`src/rtl/fetch_unit.sv`:
```
// fetch_unit: decoupled instruction fetch with credit-based issue, DEPTH-entry buffer and redirect flush
module fetch_unit #(
   parameter int ADDR_WIDTH = 32,
   parameter int INSTR_WIDTH = 32,
   parameter int DEPTH = 4,
   parameter logic [ADDR_WIDTH-1:0] RESET_PC = '0,
   parameter logic [ADDR_WIDTH-1:0] PC_STEP = ADDR_WIDTH'(4)
) (
   input  logic                         clk,
   input  logic                         rst,
   output logic                         imem_req,
   output logic [ADDR_WIDTH-1:0]        imem_addr,
   input  logic [INSTR_WIDTH-1:0]       imem_rdata,
   input  logic                         redirect,
   input  logic [ADDR_WIDTH-1:0]        redirect_pc,
   output logic                         instr_valid,
   input  logic                         instr_ready,
   output logic [INSTR_WIDTH-1:0]       instr,
   output logic [ADDR_WIDTH-1:0]        instr_pc,
   output logic [$clog2(DEPTH+1)-1:0]   count
);
   localparam int CW = $clog2(DEPTH+1);
   localparam int PW = $clog2(DEPTH);
   localparam logic [PW-1:0] LAST = PW'(DEPTH-1);

   logic [ADDR_WIDTH-1:0]  fetch_pc_q, fetch_pc_d, inflight_pc_q, inflight_pc_d;
   logic                   inflight_q, inflight_d;
   logic [INSTR_WIDTH-1:0] instr_mem_q [DEPTH];
   logic [INSTR_WIDTH-1:0] instr_mem_d [DEPTH];
   logic [ADDR_WIDTH-1:0]  pc_mem_q [DEPTH];
   logic [ADDR_WIDTH-1:0]  pc_mem_d [DEPTH];
   logic [PW-1:0]          rd_ptr_q, rd_ptr_d, wr_ptr_q, wr_ptr_d;
   logic [CW-1:0]          count_q, count_d;
   logic [CW:0]            used;
   logic                   pop, push;

   always_comb begin
      pop = (count_q != '0) & instr_ready;
      push = inflight_q & ~redirect;
      // a slot freed by this cycle's pop is reusable immediately, sustaining one fetch per cycle
      used = {1'b0, count_q} + (CW+1)'(inflight_q) - (CW+1)'(pop);
      imem_req = ~rst & ~redirect & (used < (CW+1)'(DEPTH));
      fetch_pc_d = redirect ? redirect_pc : imem_req ? fetch_pc_q + PC_STEP : fetch_pc_q;
      inflight_d = imem_req;
      inflight_pc_d = imem_req ? fetch_pc_q : inflight_pc_q;
      rd_ptr_d = redirect ? '0 : !pop ? rd_ptr_q : rd_ptr_q == LAST ? '0 : rd_ptr_q + PW'(1);
      wr_ptr_d = redirect ? '0 : !push ? wr_ptr_q : wr_ptr_q == LAST ? '0 : wr_ptr_q + PW'(1);
      count_d = redirect ? '0 : count_q + CW'(push) - CW'(pop);
      instr_mem_d = instr_mem_q;
      pc_mem_d = pc_mem_q;
      if (push) begin
         instr_mem_d[wr_ptr_q] = imem_rdata;
         pc_mem_d[wr_ptr_q] = inflight_pc_q;
      end
   end

   always_ff @(posedge clk or posedge rst) begin
      if (rst) begin
         fetch_pc_q <= RESET_PC;
         inflight_q <= 1'b0;
         inflight_pc_q <= '0;
         rd_ptr_q <= '0;
         wr_ptr_q <= '0;
         count_q <= '0;
         for (int i = 0; i < DEPTH; i++) begin
            instr_mem_q[i] <= '0;
            pc_mem_q[i] <= '0;
         end
      end else begin
         fetch_pc_q <= fetch_pc_d;
         inflight_q <= inflight_d;
         inflight_pc_q <= inflight_pc_d;
         rd_ptr_q <= rd_ptr_d;
         wr_ptr_q <= wr_ptr_d;
         count_q <= count_d;
         instr_mem_q <= instr_mem_d;
         pc_mem_q <= pc_mem_d;
      end
   end

   assign imem_addr = fetch_pc_q;
   assign instr_valid = count_q != '0;
   assign instr = instr_mem_q[rd_ptr_q];
   assign instr_pc = pc_mem_q[rd_ptr_q];
   assign count = count_q;
endmodule

```
`config.mk`:
```
export PLATFORM = asap7
export DESIGN_NAME = fetch_unit
export DESIGN_NICKNAME = d
export VERILOG_FILES = /design/src/rtl/fetch_unit.sv
export SDC_FILE = /design/constraint.sdc
export NUM_CORES = 1
export LEC_CHECK = 0
export BUFFER_PORTS_ARGS = -buffer_cell BUFx2_ASAP7_75t_R
export CAP_MARGIN = 40
export CORE_AREA = 0.8 0.8 35.1 25
export CORNER = TC
export CTS_CLUSTER_DIAMETER = 8
export CTS_CLUSTER_SIZE = 12
export DETAILED_ROUTE_END_ITERATION = 7
export DIE_AREA = 0 0 35.9 25.8
export REMOVE_ABC_BUFFERS = 1
export SYNTH_ARGS = -nofsm -noshare
export SYNTH_HDL_FRONTEND = slang
export SYNTH_SLANG_ARGS = --single-unit
```
`constraint.sdc`:
```
# times in ps, capacitances in fF
create_clock -name clk -period 2320 [get_ports clk]
set_clock_uncertainty 15 [all_clocks]
set_input_delay 348 -clock clk [delete_from_list [all_inputs] [get_ports clk]]
set_output_delay 348 -clock clk [all_outputs]
set_load 1 [all_outputs]
```
==> impl_metrics.toml, run 1 <==
[power_and_ir_drop]
leakagePower_nw = 211
peakVddDrop_mv = 0.806
cellPowerDensity_nw_per_um2 = 2220

[layout]
final_cell_mix = "DFFASRHQNx1, TIEHIx1, NAND2x1, OA21x2, BUFx2"
final_util_pct = 34.5
nFillCells = 3796
diodes = 0
drive_gt1_share_pct = 33.4
area_growth_pct = 16.4
num-nets-final = 2136

[grt]
m4_usage_pct = 2.93
grt_max_degree = 193
gr-usage-m3_pct = 15.1
grt-ovfl-total = 0
grt_pass1_vias = 15600
busiest_layer = "M2"
m2_usage_pct = 20.3
grt_pass1_wl_mm = 9.35
grt_use_total_pct = 8.03

[die]
die_w_um = 35.9
coreArea_um2 = 824
start_util_pct = 29.7
rows = 89
die-area_um2 = 926
dieHeight_um = 25.8
io-pin-count = 169

[synth]
ys_async_sr_fraction_pct = 100
synth_cell_types = 34
netlist_instances = 1636
synth.avg_cell_area_um2 = 0.150
yosysSeqAreaShare_pct = 50.8
synth.ff_latch_count = 328
syn_area_um2 = 245
synth_warnings = 1
yosys_most_used_dff = "DFFASRHQNx1"

[cts]
cts_tree = "built"
cts_buffers = 31
cts_sinks = 328
cts_max_level = 1
cts_setup_buffers = 0
cts_resized = 0
holdBufCountCts = 0
cts.path.max_buffers = 3
root_buffer = "BUFx8"
clk_latency_ps = 105
cts.clk_slew.worst_paths_ps = 13

[drt]
vias_per_cell = 7.60
drc = 0
drtIter0Drc = 440
wl_per_cell_um = 2.73
wl_mm = 6.26
num_vias = 17400
ant_nets = 0
drt_pre_antenna_iters = 4

[worst_setup_path]
rrSetupSlack_ps = 1766
crit_end = "imem_req"
crit_fanout = 55
crit_type = "primary input to output port"
worstReg2RegEnd = "instr_mem_q[113]"
crit_path_end_kind = "output port"
ff2ff_path_depth = 8
setup.worst_path.start = "redirect"
cp-start-kind = "primary input"
reg2reg_from = "wr_ptr_q[1]"
required_ps = 1957
cp_data_arrival_time_ps = 606

[timing]
fmax_ghz = 1.03
setup_tns_ps = 0
finalHoldViolCount = 0
finalSetupViolCount = 0
maxSlewHeadroom_pct = 20.7
drv_slew = 0
rsz0062_at_grt = "no"
post-route-min-period_ps = 969
tightest_slew_ps = 254
period_share_pct = 41.8

[status]
status = "complete, no violations"

[run]
maxCapViolations = 0

[placement]
port_buffers = 168
place_congestion = 0.555
hpwl_mm = 3.94

[min_path]
hp-class = "flip-flop to flip-flop"
==> layer usage <==
metal	vias to the layer above	routed length (µm)
M1	5979	-
M2	10100	2480
M3	1200	2850
M4	161	781
M5	2	144
M6	0	0
M7	-	0
==> report_power, final <==
part	switching, mW	total, mW	internal [mW]
Clock	0.0646	0.154	0.0893
Sequential	0.0415	0.261	0.219
Combinational	0.101	0.217	0.116
Total	0.207	0.632	0.425
==> state kept, by name (all words and copies together), names as in the netlist <==
name	cells
pc_mem_q	128
inflight_q	1
wr_ptr_q	2
inflight_pc_q	32
rd_ptr_q	2
imem_addr	32
instr_mem_q	128
count	3
==> synthesized netlist by cell type (all sizes together), types with 49 or more instances <==
master,instances,area share [%]
OA21,188,7.8
NAND2,219,7.8
BUF,126,3.8
OR3,49,1.8
OAI21,65,3.1
AOI21,103,4.9
INV,114,2.0
OA211,65,3.1
AND2,114,4.1
OR2,71,2.5
AO21,100,3.6
DFFASRHQN,328,51
==> area by class of cell <==
type                    instances  area [µm²]  area share, %
tie cells                     328        14.3           5.04
flip-flops and latches        328         124           43.7
clock buffers                  33        9.75           3.43
clock inverters                 2       0.233         0.0819
multi-input cells            1067         106           37.2
well taps                     223        6.50           2.28
inverters                     114        5.10           1.79
repair buffers                197        18.4           6.46
==> metrics by stage <==
step	power, mW	cells	hold WS (ps)	cell area, µm²	setup slack [ps]
floorplan	0.429	1837	39.6	250	617
global placement	0.476	2245	40.9	270	1350
detailed placement	0.481	2252	41.5	273	1347
CTS	0.634	2287	41.2	283	1346
global route	0.656	2292	41.9	285	1333
finish	0.632	2292	40.7	285	1351
==> worst min-delay path by stage <==
stage,from,to,slack [ps],cells past startpoint
after floorplan,pc_mem_q[82],pc_mem_q[82],40,1
final,pc_mem_q[84],pc_mem_q[84],41,1
after global routing,pc_mem_q[68],pc_mem_q[68],42,1
after global placement,pc_mem_q[84],pc_mem_q[84],41,1
after detailed placement,pc_mem_q[84],pc_mem_q[84],42,1
after CTS,pc_mem_q[84],pc_mem_q[84],41,1
==> critical path, cell delays in order <==
cell and delay (ps):
BUFx2 63, OR3x1 58, INVx2 78, BUFx2 48
==> cells by family after synthesis <==
| group | after synthesis | synth area share, % |
|---|---|---|
| adders and majority gates | 1 | 0.0834 |
| DFF | 328 | 50.8 |
| AOI/OAI and AO/OA | 549 | 24.2 |
| and+or+nand+nor | 506 | 18.3 |
| buffers and inverters | 240 | 5.84 |
| other | 1 | 0.0179 |
| xor gates and xnor gates | 11 | 0.721 |
Note: power is estimated with default switching activity, not from simulation.
==> run 2, diff against run 1 <==
--- a/config.mk
+++ b/config.mk
@@ -5,14 +5,15 @@
 export SDC_FILE = /design/constraint.sdc
 export NUM_CORES = 1
 export LEC_CHECK = 0
+export ABC_AREA = 1
 export BUFFER_PORTS_ARGS = -buffer_cell BUFx2_ASAP7_75t_R
 export CAP_MARGIN = 40
-export CORE_AREA = 0.8 0.8 35.1 25
+export CORE_AREA = 0.8 0.8 35 25
 export CORNER = TC
 export CTS_CLUSTER_DIAMETER = 8
 export CTS_CLUSTER_SIZE = 12
 export DETAILED_ROUTE_END_ITERATION = 7
-export DIE_AREA = 0 0 35.9 25.8
+export DIE_AREA = 0 0 35.8 25.8
 export REMOVE_ABC_BUFFERS = 1
 export SYNTH_ARGS = -nofsm -noshare
 export SYNTH_HDL_FRONTEND = slang
==> constraint.sdc (replaced) <==
# times in ps, capacitances in fF
create_clock -name clk -period 785 [get_ports clk]
set_clock_uncertainty 15 [all_clocks]
set_input_delay 117.75 -clock clk [delete_from_list [all_inputs] [get_ports clk]]
set_output_delay 117.75 -clock clk [all_outputs]
set_load 1 [all_outputs]
==> run 2 against run 1 <==
Net effect:
- design area down 0.67%
- total power rose to 3.4 times the previous value
- critical path depth up 2
- register-to-register slack worse by 1400 ps
- global-route usage down 0.45 points
- worst hold slack worse by 8.3 ps
- cell count up 1.8%
- die area down 0.28%
- synthesized area down 0.45%
- clock-buffer cell count up 5
- combinational power rose to 3.6 times the previous value
==> impl_metrics.toml, run 2 <==
[cts]
cts_max_level = 2
clk_latency_ps = 91
cts_tree = "built"
cts_buffers = 36
cts_sinks = 328
cts.path.max_buffers = 3
cts_setup_buffers = 0
holdBufCountCts = 0
cts.clk_slew.worst_paths_ps = 11
root_buffer = "BUFx8"
cts_resized = 0

[synth]
yosys_most_used_dff = "DFFASRHQNx1"
synth_cell_types = 34
ys_async_sr_fraction_pct = 100
yosys-top-cells-area = "DFFASRHQNx1, AO21x1, NOR2x1"
synth_top_area_share_pct = 51.1
synth.avg_cell_area_um2 = 0.146
syn_area_um2 = 244
yosysMostFrequentCell = "AO21x1"
yosys.area.top_type = "DFFASRHQNx1"
yosysSeqAreaShare_pct = 51.1
synth.ff_latch_count = 328
netlist_instances = 1665
synthTopCellsByCount = "AO21x1, DFFASRHQNx1, NOR2x1"
synth_warnings = 1

[grt]
grt_max_degree = 132
grt_use_total_pct = 7.58
grt_pass1_wl_mm = 8.87
grt-ovfl-total = 0
grt_pass1_vias = 15400

[drt]
wl_m2_mm = 2.50
wl_m4_um = 584
wl_per_cell_um = 2.52
drc = 0
drt_pre_antenna_iters = 4
wl_mm = 5.88
num_vias = 16900
wl_m3_mm = 2.64
ant_nets = 0
drtIter0Drc = 416
vias_per_cell = 7.24

[layout]
diodes = 0
drive_gt1_share_pct = 14.7
area_growth_pct = 16.1
final_util_pct = 34.4
num-nets-final = 2172
top_regs = "instr_mem_q: 128 flops, pc_mem_q: 128 flops"
final_cell_mix = "AO21x1, DFFASRHQNx1, TIEHIx1, NOR2x1, BUFx2"
fin_cells = 2333
final_common_cell = "AO21x1"
final_area_um2 = 283

[min_path]
hold_end = "imem_addr[0]"
hp-class = "primary input to flip-flop"
worstHoldPathCells = 2
min_from = "redirect_pc[0]"

[timing]
setup_slack_ps = 216
maxSlewHeadroom_pct = 22.0
hold-worst-slack_ps = 32.3
tightest_slew_ps = 250
fmax_ghz = 1.76
period_share_pct = 72.5
setup_tns_ps = 0
rsz0062_at_grt = "no"
finalSetupViolCount = 0
finalHoldViolCount = 0
drv_slew = 0
post-route-min-period_ps = 569

[die]
io-pin-count = 169
die-area_um2 = 924
die_w_um = 35.8
coreArea_um2 = 821
rows = 89
start_util_pct = 29.7
dieHeight_um = 25.8

[placement]
place_area_um2 = 270
port_buffers = 168
place_congestion = 0.544
post-place-ws_ps = 282
hpwl_mm = 3.73
place_inst = 2286

[worst_setup_path]
cp_cell_sequence = "INVx4 > BUFx3 > AO21x1 > AO21x1 > NAND2x1 > BUFx2"
cp-start-kind = "flip-flop"
required_ps = 652
rrSetupSlack_ps = 331
ff2ff_path_depth = 7
slowest_stage = "BUFx3"
cp_data_arrival_time_ps = 436
crit_fanout = 89
crit_type = "flip-flop to output port"
timing.critical_path.mode_cell = "AO21x1"
cpPeakStageDelay_ps = 79
worstReg2RegEnd = "imem_addr[8]"
reg2reg_from = "count[0]"
crit_path_end_kind = "output port"

[power_and_ir_drop]
cellPowerDensity_nw_per_um2 = 7550
total_power_mw = 2.13
leakagePower_nw = 191
peakVddDrop_mv = 2.20

[run]
maxCapViolations = 0

[status]
status = "complete, no violations"
-- run 2: changes by cell type in the layout (fill, tap and decap cells not counted), sizes merged, moves of 28 or more --
cell / change
AND2: -90
AO21: +452
AOI21: -97
INV: -28
NAND2: -100
NOR2: +307
OA21: -175
OA211: -65
OAI21: -39
OR2: -68
OR3: -44
-- run 2: cell families (layout without fill, tap and decap cells) --
group	Yosys count	count (layout)	share of synthesized area (%)
XOR/XNOR	15	15	0.988
flip-flops	328	328	51.1
adder cells (fa/ha/maj)	1	1	0.0838
AND/OR/NAND/NOR	509	509	19.2
AO/OA/AOI/OAI	614	614	22.9
buffers and inverters	197	315	5.75
other	1	328	0.0180
-- run 2: layout make-up --
class / instances / area [µm²]
Sequential cell: 328 / 124
Clock buffer: 38 / 11.3
Tie cell: 328 / 14.3
Multi-Input combinational cell: 1139 / 105
Clock inverter: 7 / 0.889
Timing Repair Buffer: 188 / 16.3
Inverter: 82 / 3.86
Tap cell: 223 / 6.50
Fill cell: 3805 / 539
-- run 2: routing by layer --
metal / up-vias / global-route usage (%) / share of wire [%]
M1: 6020 / - / -
M2: 9659 / 19.8 / 43
M3: 1065 / 13.9 / 45
M4: 150 / 1.91 / 9.9
M5: 0 / 1.63 / 2.5
M6: 0 / 0 / 0
M7: - / 0 / 0
-- run 2: worst max-delay path, delay by kind of cell, from the launching register on --
kind | cells | cell delay, ps
AO/OA/AOI/OAI | 2 | 65
flip-flops | 1 | 71
AND/OR/NAND/NOR | 1 | 21
buffers and inverters | 3 | 156
-- run 2: worst max path at each step --
stage / startpoint / end / slack (ps) / cells past startpoint
after floorplan: rd_ptr_q[0] / instr[31] / -324 / 4
after global placement: instr_ready / imem_addr[8] / 279 / 8
after detailed placement: instr_ready / imem_addr[8] / 282 / 8
after CTS: rd_ptr_q[0] / instr_pc[17] / 211 / 6
after global routing: rd_ptr_q[0] / instr_pc[17] / 190 / 6
final: rd_ptr_q[0] / instr_pc[17] / 216 / 6
-- run 2: where the power goes --
part           switching [mW]  internal [mW]  total (mW)
logic                   0.382          0.409       0.791
registers               0.125          0.705       0.830
clock network           0.205          0.309       0.515
==> run 3, diff against run 2 <==
==> constraint.sdc (replaced) <==
# times in ps, capacitances in fF
create_clock -name clk -period 470 [get_ports clk]
set_clock_uncertainty 15 [all_clocks]
set_input_delay 70.5 -clock clk [delete_from_list [all_inputs] [get_ports clk]]
set_output_delay 70.5 -clock clk [all_outputs]
set_load 1 [all_outputs]
==> run 3 against run 2 <==
Net effect:
- combinational power grew 69%
- worst hold slack lost 27 ps
- global-route usage shrank 0.11 points
- clock-buffer cell count grew 2
- sequential power grew 67%
- clock power grew 62%
- design area grew 2.0%
- sequential cell count is the same
- critical path depth grew 1
==> impl_metrics.toml, run 3 (synthesis results as in run 2) <==
[power_and_ir_drop]
clockPowerShare_pct = 23.4
cellPowerDensity_nw_per_um2 = 12400
peakVddDrop_mv = 3.47
switching_share_pct = 33.2
pwr-share-seq_pct = 39.0
total_power_mw = 3.57
leakagePower_nw = 198
intPower_mw = 2.38
p_comb_share_pct = 37.6
p_switching_mw = 1.19

[drt]
drt_pre_antenna_iters = 4
drtIter0Drc = 378
num_vias = 17300
vias_per_cell = 7.17
ant_nets = 0
wl_mm = 5.95
drc = 0
wl_per_cell_um = 2.47

[worst_setup_path]
cp_cell_sequence = "BUFx6f > BUFx3 > BUFx16f > AO21x1 > AO21x1 > NAND2x1 > BUFx2"
worstReg2RegEnd = "instr_mem_q[110]"
reg2reg_from = "inflight_q"
crit_path_end_kind = "output port"
cpPeakStageDelay_ps = 73
crit_fanout = 65
worst-path-buf-inv = 4
required_ps = 385
ff2ff_path_depth = 5
cp_data_arrival_time_ps = 377
cp-start-kind = "flip-flop"
setup.worst_path.start = "rd_ptr_q[0]"
critical_path.top_delay_family = "buffers and inverters"
crit_type = "flip-flop to output port"
timing.critical_path.mode_cell = "AO21x1"
slowest_stage = "DFFASRHQNx1"
rrSetupSlack_ps = 94
crit_end = "instr_pc[26]"
crit_cells = 7

[die]
start_util_pct = 29.7
die-area_um2 = 924
rows = 89
dieHeight_um = 25.8
io-pin-count = 169
coreArea_um2 = 821
die_w_um = 35.8

[cts]
cts_tree = "built"
cts.path.max_buffers = 3
cts_sinks = 328
clk_latency_ps = 90
cts_buffers = 34
cts_max_level = 2
root_buffer = "BUFx8"
cts.clk_slew.worst_paths_ps = 12

[run]
maxCapViolations = 0

[timing]
rsz0062_at_grt = "no"
fmax_ghz = 2.16
finalHoldViolCount = 0
finalSetupViolCount = 0
tightest_slew_ps = 292
period_share_pct = 98.4
maxSlewHeadroom_pct = 8.75
drv_slew = 0
hold-worst-slack_ps = 5.37
post-route-min-period_ps = 463
setup_slack_ps = 7.40

[placement]
port_buffers = 168
hpwl_mm = 3.86
place_congestion = 0.551
post-place-ws_ps = 97.6

[layout]
final_cell_mix = "AO21x1, DFFASRHQNx1, TIEHIx1, NOR2x1, BUFx2"
final_util_pct = 35.1
multi_input_area_um2 = 105
final_common_cell = "AO21x1"
num-nets-final = 2251
top_regs = "instr_mem_q: 128 flops, pc_mem_q: 128 flops"
drive_gt1_share_pct = 17.8
area_growth_pct = 18.4
diodes = 0
final-seq-area_um2 = 124
nFillCells = 3716

[grt]
grt_use_total_pct = 7.47
grt-ovfl-total = 0
grt_pass1_wl_mm = 8.86
grt_max_degree = 132
grt_pass1_vias = 15500

[min_path]
hp-class = "primary input to flip-flop"
min_from = "redirect_pc[28]"

[status]
status = "complete, no violations"
[run 3: power groups by stage]
| stage | Sequential (mW) | Clock (mW) | Combinational [mW] |
|---|---|---|---|
| final | 1.39 | 0.836 | 1.34 |
| after floorplan | 1.42 | 0 | 0.989 |
| after global placement | 1.40 | 0 | 1.31 |
| after CTS | 1.39 | 0.845 | 1.33 |
| after detailed placement | 1.40 | 0 | 1.32 |
| after global routing | 1.41 | 0.876 | 1.42 |
[run 3: routing by layer]
metal	vias up	global-route usage, %	share of wire (%)	routed length, µm
M1	6178	-	-	-
M2	9900	19.7	42	2530
M3	1080	13.8	45	2690
M4	143	2.02	10	612
M5	0	1.16	2.0	118
M6	0	0	0	0
M7	-	0	0	0
[run 3: layout make-up]
type,count,share of cell area [%]
clock buffers,40,3.91
clock inverters,3,0.116
inverters,82,1.35
multi-input cells,1139,36.5
flip-flops and latches,328,43.1
well taps,223,2.25
tie cells,328,4.97
repair buffers,268,7.78
repair inverters,1,0.0303
[run 3: metrics by stage]
step / TNS [ps] / cells / area, µm²
floorplan: -259460 / 1877 / 248
global placement: 0 / 2302 / 271
detailed placement: 0 / 2303 / 271
CTS: 0 / 2407 / 287
global route: 0 / 2412 / 288
finish: 0 / 2412 / 288
[run 3: worst register-to-register path, delay by kind of cell, from the launching register on]
family          cells  stage delay, ps
flops               1              78
compound gates      1              29
simple gates        3             210
buf+inv             1              32
[run 3: worst min path at each step]
stage	depth (start not counted)	slack, ps	to
after floorplan	1	40	inflight_pc_q[26]
after global placement	1	42	inflight_pc_q[26]
after detailed placement	1	42	inflight_pc_q[26]
after CTS	4	0.1	imem_addr[20]
after global routing	4	1	imem_addr[20]
final	4	5	imem_addr[28]
[run 3: what timing repair did]
item	4_1_cts	5_1_grt
pin swaps	0	2
hold endpoints to repair	152	0
cloned	0	2
setup buffers	0	3
hold buffers	61	0
endpoints found under the setup margin	1	15
resized for setup	1	7
